--- src/rtl/algorithm_sequencer.sv ---
// Front-panel controller for the scaling coprocessor: debounces the NEXT and
// START pushbuttons, cycles the algorithm selection (NN, PR, DC, BA), launches
// one coprocessor run per start press and tracks completion or timeout.
module algorithm_sequencer #(
  parameter int DEBOUNCE_CYCLES = 1000000,
  parameter int TIMEOUT_CYCLES  = 16777216
) (
  input  logic       CLK,
  input  logic       RESET,
  input  logic       KEY_NEXT_N,
  input  logic       KEY_START_N,
  input  logic       COP_DONE,
  output logic [1:0] ALGORITHM,
  output logic       COP_START,
  output logic       BUSY,
  output logic       DONE_LED,
  output logic       ERROR
);

  localparam int CW = $clog2(DEBOUNCE_CYCLES);
  localparam int TW = $clog2(TIMEOUT_CYCLES);
  localparam logic [CW-1:0] DB_LAST    = CW'(DEBOUNCE_CYCLES - 1);
  localparam logic [TW-1:0] TIMER_LAST = TW'(TIMEOUT_CYCLES - 1);
  localparam logic [TW-1:0] TIMER_MAX  = '1;

  typedef enum logic [2:0] {
    IDLE,
    LAUNCH,
    WAIT,
    FINISH,
    FAULT
  } state_t;

  logic [1:0] key_n;
  logic [1:0] press;
  logic       next_press;
  logic       start_press;

  assign key_n       = {KEY_START_N, KEY_NEXT_N};
  assign next_press  = press[0];
  assign start_press = press[1];

  for (genvar k = 0; k < 2; k++) begin : g_key
    logic          meta_p0;
    logic          sync_p1;
    logic          db_lvl_p2;
    logic          db_dly_p3;
    logic          press_p4;
    logic [CW-1:0] db_cnt;

    // Synchronize, debounce and turn a debounced falling edge into a one-cycle press.
    always_ff @(posedge CLK or posedge RESET) begin
      if (RESET) begin
        meta_p0   <= 1'b1;
        sync_p1   <= 1'b1;
        db_lvl_p2 <= 1'b1;
        db_dly_p3 <= 1'b1;
        press_p4  <= 1'b0;
        db_cnt    <= '0;
      end else begin
        // p0 -> p1: two-flop synchronizer for the asynchronous button
        meta_p0 <= key_n[k];
        sync_p1 <= meta_p0;
        // p1 -> p2: level accepted only after it has differed long enough
        if (sync_p1 != db_lvl_p2) begin
          if (db_cnt == DB_LAST) begin
            db_lvl_p2 <= sync_p1;
            db_cnt    <= '0;
          end else begin
            db_cnt <= db_cnt + CW'(1);
          end
        end else begin
          db_cnt <= '0;
        end
        // p2 -> p4: release-to-press edge only; release itself is silent
        db_dly_p3 <= db_lvl_p2;
        press_p4  <= db_dly_p3 & ~db_lvl_p2;
      end
    end

    assign press[k] = press_p4;
  end

  state_t        state;
  state_t        state_d;
  logic [1:0]    algorithm_d;
  logic [TW-1:0] timer;
  logic [TW-1:0] timer_d;

  // Next-state, selection and run timer; presses outside IDLE/FINISH/FAULT are dropped.
  always_comb begin
    state_d     = state;
    algorithm_d = ALGORITHM;
    timer_d     = timer;
    case (state)
      IDLE: begin
        if (start_press) begin
          state_d = LAUNCH;
        end else if (next_press) begin
          algorithm_d = ALGORITHM + 2'd1;
        end
      end
      LAUNCH: begin
        timer_d = '0;
        state_d = WAIT;
      end
      WAIT: begin
        if (timer != TIMER_MAX) begin
          timer_d = timer + TW'(1);
        end
        if (COP_DONE) begin
          state_d = FINISH;
        end else if (timer == TIMER_LAST) begin
          state_d = FAULT;
        end
      end
      FINISH: begin
        if (start_press) begin
          state_d = LAUNCH;
        end else if (next_press) begin
          algorithm_d = ALGORITHM + 2'd1;
          state_d     = IDLE;
        end
      end
      FAULT: begin
        if (start_press) begin
          state_d = IDLE;
        end
      end
      default: begin
        state_d = IDLE;
      end
    endcase
  end

  // State register; every output is decoded from the state being entered.
  always_ff @(posedge CLK or posedge RESET) begin
    if (RESET) begin
      state     <= IDLE;
      timer     <= '0;
      ALGORITHM <= 2'd0;
      COP_START <= 1'b0;
      BUSY      <= 1'b0;
      DONE_LED  <= 1'b0;
      ERROR     <= 1'b0;
    end else begin
      state     <= state_d;
      timer     <= timer_d;
      ALGORITHM <= algorithm_d;
      COP_START <= (state_d == LAUNCH);
      BUSY      <= (state_d == LAUNCH) || (state_d == WAIT);
      DONE_LED  <= (state_d == FINISH);
      ERROR     <= (state_d == FAULT);
    end
  end

endmodule

--- config.mk ---
export PLATFORM = asap7
export DESIGN_NAME = algorithm_sequencer
export DESIGN_NICKNAME = d
export VERILOG_FILES = /design/src/rtl/algorithm_sequencer.sv
export SDC_FILE = /design/constraint.sdc
export NUM_CORES = 1
export LEC_CHECK = 0
export ABC_CLOCK_PERIOD_IN_PS = 330
export BUFFER_PORTS_ARGS = -buffer_cell BUFx2_ASAP7_75t_R
export CELL_PAD_IN_SITES_DETAIL_PLACEMENT = 1
export CELL_PAD_IN_SITES_GLOBAL_PLACEMENT = 1
export CORE_MARGIN = 1.2
export CORE_UTILIZATION = 52
export CORNER = BC
export DETAILED_ROUTE_END_ITERATION = 6
export GPL_TIMING_DRIVEN = 0
export PLACE_DENSITY = 0.91
export SYNTH_ARGS = -nofsm -noshare
export SYNTH_HDL_FRONTEND = slang
export SYNTH_SLANG_ARGS = --single-unit
--- constraint.sdc ---
# times in ps, capacitances in fF
create_clock -name CLK -period 330 [get_ports CLK]
set_input_delay 33 -clock CLK [delete_from_list [all_inputs] [get_ports CLK]]
set_output_delay 33 -clock CLK [all_outputs]
set_load 2 [all_outputs]
# Word level (Yosys, flattened, before mapping)
# Cells that the tools add are included.
# word_totals
ff_bits,83
inputBits,5
out_inout_bits,6
# classes
n_addsub,4
eq_ne,15
n_mux,13
n_bitwise,5
reduce_logical,8
# ops
op,count
$mux W20,4
$pmux W24 S2,1
$add A20 B1 Y20 const B,2
$eq A20 B20 Y1 const B,2
$add A24 B1 Y24 const B,1
$eq A24 B24 Y1 const B,1
$mux W24,1
$ne A24 B24 Y1 const B,1
$mux W3,6
$pmux W3 S5,1
$eq A3 B2 Y1 const B,4
$eq A3 B1 Y1 const B,2
$eq A3 B3 Y1 const B,2
$reduce_and A2 Y1,3
$logic_not A3 Y1,1
$not A1 Y1,3
$reduce_and A3 Y1,1
$add A2 B1 Y2 const B,1
$and A1 B1 Y1,2
$ne A1 B1 Y1,2
$ne A2 B2 Y1 const B,1
$reduce_bool A2 Y1,1
$reduce_or A2 Y1,1
$logic_or A1 B1 Y1,1

# Depth between registers and ports, before layout
# Gate-level depths: netlist of the first run.
# depth
depth_word,6
ltp_mapped,7
depth_no_buf,5

# Worst setup path before layout of the first run
# Ideal clock, no wire load.
# synth_timing
path_kind,register to register
from,register g_key[0].db_cnt[0]
to,register g_key[0].db_cnt[17]
setup_time_ps,14.5
t_arrival_ps,227.2
required_time_ps,315.5
setup_slack_ps,88.2
path_stages_with_launch,7
cell_sequence,DFFASRHQNx1 -> OR5x2 -> OR5x1 -> BUFx3 -> OR5x1 -> XOR2x2 -> AND2x4
# synth_between
elab_chain_len,3
elab_cells_between_ends,4
cone_classes,add/sub (1); eq/ne (1); mux (2)
# synth_rtl
element,line_no,source
"start, declared",49,logic [CW-1:0] db_cnt;
"start signal, assigned",70,db_cnt <= db_cnt + CW'(1);
$add A20 B1 Y20 / $eq A20 B20 Y1 (equally long branches),"70, 66",
$mux W20 *,66,if (db_cnt == DB_LAST) begin
$mux W20 *,65,if (sync_p1 != db_lvl_p2) begin
# Every way passes the cells marked *; elsewhere a longest branch is shown, timed or not.
# A chain may end at the register's enable or synchronous reset.

# Worst setup path after layout of the first run
# layout_timing
from,register g_key[1].db_cnt[0]
to,register g_key[1].db_cnt[17]
# layout_between
elab_chain_len,3
elab_cells_between_ends,4
cone_classes,add/sub (1); eq/ne (1); mux (2)
# layout_rtl
element,line_no
"start, declared",49
"start signal, assigned",70
$add A20 B1 Y20 / $eq A20 B20 Y1 (equally long branches),"70, 66"
$mux W20 *,66
$mux W20 *,65
# Marks and branches as above.

==> results of run 1 <==
==> state kept, by name (all words and copies together), names as in the netlist, 2 cells and up <==
| register | count |
|---|---|
| g_key.db_cnt | 40 |
| g_key.db_lvl_p2 | 2 |
| timer | 24 |
| state | 2 |
| g_key.db_dly_p3 | 2 |
| g_key.press_p4 | 2 |
| ALGORITHM | 2 |
| g_key.meta_p0 | 2 |
| g_key.sync_p1 | 2 |
==> power by group through the flow <==
stage	combinational [mW]	sequential (mW)	clock (mW)
2_1_floorplan	0.0243	0.224	0
3_3_place_gp	0.0275	0.224	0
3_5_place_dp	0.0312	0.224	0
4_1_cts	0.0327	0.217	0.255
5_1_grt	0.0355	0.217	0.267
6_report	0.0332	0.217	0.252
==> repair_timing <==
action | 4_1_cts | 5_1_grt
hold buffers | 6 | 0
hold endpoints to repair | 8 | 0
resized for setup | 0 | 0
==> layout by cell type (no fill, tap or decap), drive strengths merged, types with 11 or more instances in the layout <==
| master | netlist | layout |
|---|---|---|
| DFFASRHQN | 82 | 82 |
| TIEHI | 1 | 82 |
| BUF | 16 | 46 |
| AND3 | 39 | 39 |
| INV | 35 | 38 |
| OR3 | 30 | 30 |
| NAND2 | 27 | 27 |
| OR2 | 23 | 23 |
| OAI21 | 17 | 17 |
| OR4 | 17 | 17 |
| OA21 | 13 | 13 |
| AND2 | 13 | 13 |
| NOR2 | 12 | 12 |
| AO21 | 11 | 11 |
| XOR2 | 11 | 11 |
==> worst max-delay path, delay by kind of cell, from the launching register on <==
family,cells,cell delay (ps)
xor+xnor,1,28
buf+inv,1,22
flops,1,56
simple gates,4,135
==> worst paths after layout <==
path / slack (ps) / endpoint / startpoint
hold reg to reg: 30 / g_key[1].sync_p1 / g_key[1].meta_p0
hold / removal: 7 / g_key[1].meta_p0 / KEY_START_N
setup / recovery: 73 / g_key[1].db_cnt[17] / g_key[1].db_cnt[0]
setup reg to reg: 73 / g_key[1].db_cnt[17] / g_key[1].db_cnt[0]
max in group asynchronous: 255 / g_key[0].db_dly_p3 / RESET
min in group asynchronous: 14 / g_key[1].db_cnt[17] / RESET
==> stage by stage <==
step	setup slack, ps	utilization	cell area [µm²]	power, mW
2_1_floorplan	73.7	-	64.3	0.248
3_3_place_gp	13.5	0.595	67.3	0.251
3_5_place_dp	79.1	0.601	68.0	0.255
4_1_cts	75.2	0.621	70.2	0.505
5_1_grt	67.6	0.621	70.2	0.520
6_report	72.7	0.621	70.2	0.503
==> kinds of logic after synthesis <==
logic type | count (synthesis) | share of synthesized area
buffers and inverters | 51 | 0.0453
other | 1 | 0.000720
xor gates and xnor gates | 15 | 0.0398
AOI/OAI and AO/OA | 65 | 0.126
DFF | 82 | 0.512
and+or+nand+nor | 179 | 0.277
==> routing by layer <==
metal	vias up	global-route usage	share of wire	wire, µm
M4	14	0.0276	0.069	75
M5	0	0.0131	0.0092	10
M2	2263	0.170	0.36	391
M6	0	0	0	0
M7	-	0	0	0
M1	1494	-	-	-
M3	168	0.178	0.56	610
==> final cells by class <==
type | count | area (µm²)
fillers | 813 | 42.9
flip-flops and latches | 82 | 31.1
multi-input cells | 259 | 26.9
tie cells | 82 | 3.59
well taps | 78 | 2.27
repair buffers | 18 | 1.81
clock buffers | 12 | 1.56
inverters | 35 | 1.55
plain buffers | 16 | 1.22
clock inverters | 3 | 0.248
==> flow_summary.yaml, run 1 <==
critical_path:
  critPathMaxStageDelay_ps: 56
  crit_chain: "OR5x1 > BUFx2 > OR4x1 > OR5x1 > XOR2x2 > AND2x2"
  path_class: "reg2reg"
  crit_path_frequent_cell: "OR5x1"
  required_ps: 365
  cpMaxStageDelayCell: "DFFASRHQNx1"
  setup.worst_path.start_class: "register"
  reg2reg_depth: 6
  critPathMaxFanout: 7
  cp-end-kind: "register"
  cp_data_arrival_time_ps: 292
timing:
  setup_tns_ps: 0
  grt_setup_unrepaired: "no"
  clock.fmax_mhz: 3890
  post-route-period-util: 0.780
  finalClockSkew_ps: 3.54
  hold_slack_ps: 6.50
  tightest_slew_ps: 52.6
  setup_viol_count_final: 0
  maxSlewViolCount: 0
  hold_violations: 0
  slew_headroom: 0.836
  period_needed_ps: 257
yosys:
  ys_warn_count: 1
  yosysSeqAreaShare: 0.512
  syn_area_um2: 60.8
  synth_flop_cell: "DFFASRHQNx1"
  yosysMostFrequentCell: "DFFASRHQNx1"
  synthTopCellsByCount: "DFFASRHQNx1, AND3x1, INVx1"
  synthArstFlopShare: 1.00
  yosys_register_bits: 82
  yosysUniqueCellTypes: 35
  synth.avg_cell_area_um2: 0.155
  yosys.area.top_type_share: 0.512
  yosys.area.top_type: "DFFASRHQNx1"
  synth_area_leaders: "DFFASRHQNx1, AND3x1, OR3x1"
  synthCells: 393
status:
  status: "finished, final reports clean"
pwr:
  powerDensity_mw_per_mm2: 7160
  clkPwrFrac: 0.502
  p_sw_frac: 0.305
  power.internal_mw: 0.349
  pwr-share-comb: 0.066
  vdd_ir_drop_max_uv: 3810
  power.switching_mw: 0.154
  p_seq_frac: 0.432
  leakagePower_nw: 32.9
layout:
  antenna_cells: 0
  stdcell_count: 585
  area_growth_pct: 15.5
  drive_gt1_frac: 0.260
  final_nets: 508
route:
  viasPerCell: 6.73
  wl_per_cell_um: 1.86
  vias: 3939
  drt_iter0_drc: 131
  drtPass1Iterations: 4
  drc: 0
  ant_nets: 0
  drt_wl_total_mm: 1.09
clocking:
  cts_buffer_depth: 2
  clkTransAtPathRegs_ps: 19
  cts_max_level: 3
  root_buffer: "BUFx4"
  clk_latency_ps: 49
  cts_setup_buffers: 0
  clock-sinks: 82
  cts_tree: "built"
  cts_buffers: 9
die:
  start_util: 0.537
  dieWidth_um: 13.2
  core_area_um2: 113
  rows: 39
  die_h_um: 13.2
  io_pins: 11
  dieArea_um2: 175
grt:
  grt_pass1_wl_mm: 1.85
  grt_max_degree: 40
  gr-usage-all-layers: 0.0802
  grt_pass1_vias: 3854
  grt_remaining_overflow: 0
placed_design:
  io_buffers: 10
  place.gp.congestion: 0.580
  dp_hpwl_um: 800
  placed_cells: 564
job:
  cap_violations: 0
hold_path:
  min_path_cells: 3
  hp-class: "in2reg"
Note: power is estimated with default switching activity, not from simulation.
==> run 2, diff against run 1 <==
--- a/config.mk
+++ b/config.mk
@@ -5,7 +5,7 @@
 export SDC_FILE = /design/constraint.sdc
 export NUM_CORES = 1
 export LEC_CHECK = 0
-export ABC_CLOCK_PERIOD_IN_PS = 330
+export ABC_CLOCK_PERIOD_IN_PS = 240
 export BUFFER_PORTS_ARGS = -buffer_cell BUFx2_ASAP7_75t_R
 export CELL_PAD_IN_SITES_DETAIL_PLACEMENT = 1
 export CELL_PAD_IN_SITES_GLOBAL_PLACEMENT = 1
==> constraint.sdc (replaced) <==
# times in ps, capacitances in fF
create_clock -name CLK -period 240 [get_ports CLK]
set_input_delay 24 -clock CLK [delete_from_list [all_inputs] [get_ports CLK]]
set_output_delay 24 -clock CLK [all_outputs]
set_load 2 [all_outputs]
==> run 2 against run 1 <==
Setup slack worse by 71 ps. Register-to-register slack worse by 71 ps. Maximum frequency up 7.8%. Critical path type unchanged. Critical endpoint unchanged. Largest cell class unchanged. Highest routed layer unchanged.
==> flow_summary.yaml, run 2 (synthesis gave the netlist of run 1 again) <==
timing:
  hold_slack_ps: 5.00
  slew_headroom: 0.128
  hold_violations: 0
  setup_viol_count_final: 0
  grt_setup_unrepaired: "yes"
  post-route-period-util: 0.995
  fin_ws_ps: 1.30
  finalClockSkew_ps: 3.77
  period_needed_ps: 239
  tightest_slew_ps: 279
  maxSlewViolCount: 0
  clock.fmax_mhz: 4190
critical_path:
  cp-end-kind: "register"
  setup.worst_path.start_class: "register"
  reg2reg_depth: 5
  path_class: "reg2reg"
  required_ps: 276
  cp_data_arrival_time_ps: 274
  r2r_start: "g_key[1].db_cnt[2]"
  critPathMaxStageDelay_ps: 50
  worst_r2r_endpoint: "g_key[1].db_cnt[17]"
  rrSetupSlack_ps: 1
  cpMaxStageDelayCell: "OR5x2"
  critPathMaxFanout: 6
  crit_chain: "OR5x2 > OR4x2 > OR5x1 > XOR2x2 > AND2x2"
die:
  start_util: 0.537
  dieArea_um2: 175
  io_pins: 11
  rows: 39
  core_area_um2: 113
  dieWidth_um: 13.2
  die_h_um: 13.2
clocking:
  cts_max_level: 3
  clock-sinks: 82
  cts_buffer_depth: 2
  root_buffer: "BUFx4"
  cts_buffers: 9
  clkTransAtPathRegs_ps: 22
  clk_latency_ps: 49
  cts_tree: "built"
placed_design:
  io_buffers: 10
  pre_cts_ws_ps: -11.1
  placed_cells: 562
  dp_hpwl_um: 773
  place_area_um2: 67.3
  place.gp.congestion: 0.573
route:
  drt_wl_total_mm: 1.14
  drtPass1Iterations: 4
  drt_iter0_drc: 114
  vias: 4065
  wl_per_cell_um: 1.91
  viasPerCell: 6.81
  drc: 0
  ant_nets: 0
job:
  cap_violations: 0
layout:
  largest_reg_flops: 40
  top_register: "g_key.db_cnt"
  layout_common_cells: "DFFASRHQNx1, TIEHIx1, AND3x1"
  stdcell_count: 597
  final_nets: 519
  area_growth_pct: 16.6
  utilization: 0.626
  biggestRegsByFlops: "g_key.db_cnt x40, timer x24"
  fill_cells: 817
  antenna_cells: 0
  drive_gt1_frac: 0.281
  final_cell_area_um2: 70.8
grt:
  grt_pass1_wl_mm: 1.87
  grt_max_degree: 83
  grt_pass1_vias: 3933
  grt_remaining_overflow: 0
  gr-usage-all-layers: 0.0811
pwr:
  leakagePower_nw: 34.0
  vdd_ir_drop_max_uv: 4630
  powerDensity_mw_per_mm2: 9480
hold_path:
  hold_path_end: "ERROR"
  hp-class: "in2reg"
  min_from: "COP_DONE"
  min_path_cells: 4
status:
  status: "finished, final reports clean"
-- run 2: cell count changes in the layout (fill, tap and decap cells not counted), sizes merged --
cell,before,now
INV,38,40
CKINVDC,0,1
BUF,46,55
-- run 2: worst max-delay path: cells and delay by family (launching register included) --
kind	cells	cell delay, ps
flops	1	49
simple gates	4	146
xor+xnor	1	28
-- run 2: per-stage QoR --
stage	total power, mW	setup TNS (ps)
2_1_floorplan	0.341	-1.79
3_3_place_gp	0.346	-21.1
3_5_place_dp	0.346	-27.0
4_1_cts	0.673	0
5_1_grt	0.694	-1.71
6_report	0.672	0
-- run 2: worst max path at each step --
stage | start | end | cells after the start
floorplan | g_key[0].db_cnt[0] | g_key[0].db_cnt[17] | 6
global placement | g_key[0].db_cnt[0] | g_key[0].db_cnt[17] | 6
detailed placement | g_key[0].db_cnt[0] | g_key[0].db_cnt[17] | 6
CTS | g_key[1].db_cnt[2] | g_key[1].db_cnt[17] | 5
global route | g_key[1].db_cnt[2] | g_key[1].db_cnt[17] | 5
finish | g_key[1].db_cnt[2] | g_key[1].db_cnt[17] | 5
-- run 2: per-layer routing --
metal	global-route usage	vias to the layer above	wire, µm
M2	0.178	2373	423
M4	0.0134	15	77
M6	0	0	0
M3	0.177	160	623
M7	0	-	0
M5	0.0249	0	19
M1	-	1517	-
-- run 2: final cells by class --
cell class | count | area [µm²] | area share
Tap cell | 78 | 2.27 | 0.0321
Tie cell | 82 | 3.59 | 0.0506
Clock buffer | 10 | 1.09 | 0.0154
Clock inverter | 6 | 0.802 | 0.0113
Timing Repair Buffer | 30 | 2.39 | 0.0338
Buffer | 15 | 1.15 | 0.0163
Inverter | 35 | 1.55 | 0.0218
Sequential cell | 82 | 31.1 | 0.439
Multi-Input combinational cell | 259 | 26.9 | 0.380
-- run 2: what timing repair did --
item                       in CTS  in global routing
setup buffers                   9                  5
setup endpoints to repair       7                  2
pin swaps                       4                  2
hold endpoints to repair        2                  0
resized for setup               2                  0
hold buffers                    6                  0
-- run 2: power breakdown --
group | total, mW | leakage (nW) | internal (mW) | switching, mW
logic | 0.0495 | 24.4 | 0.0150 | 0.0345
registers | 0.296 | 8.29 | 0.293 | 0.00269
clock network | 0.326 | 1.30 | 0.128 | 0.199
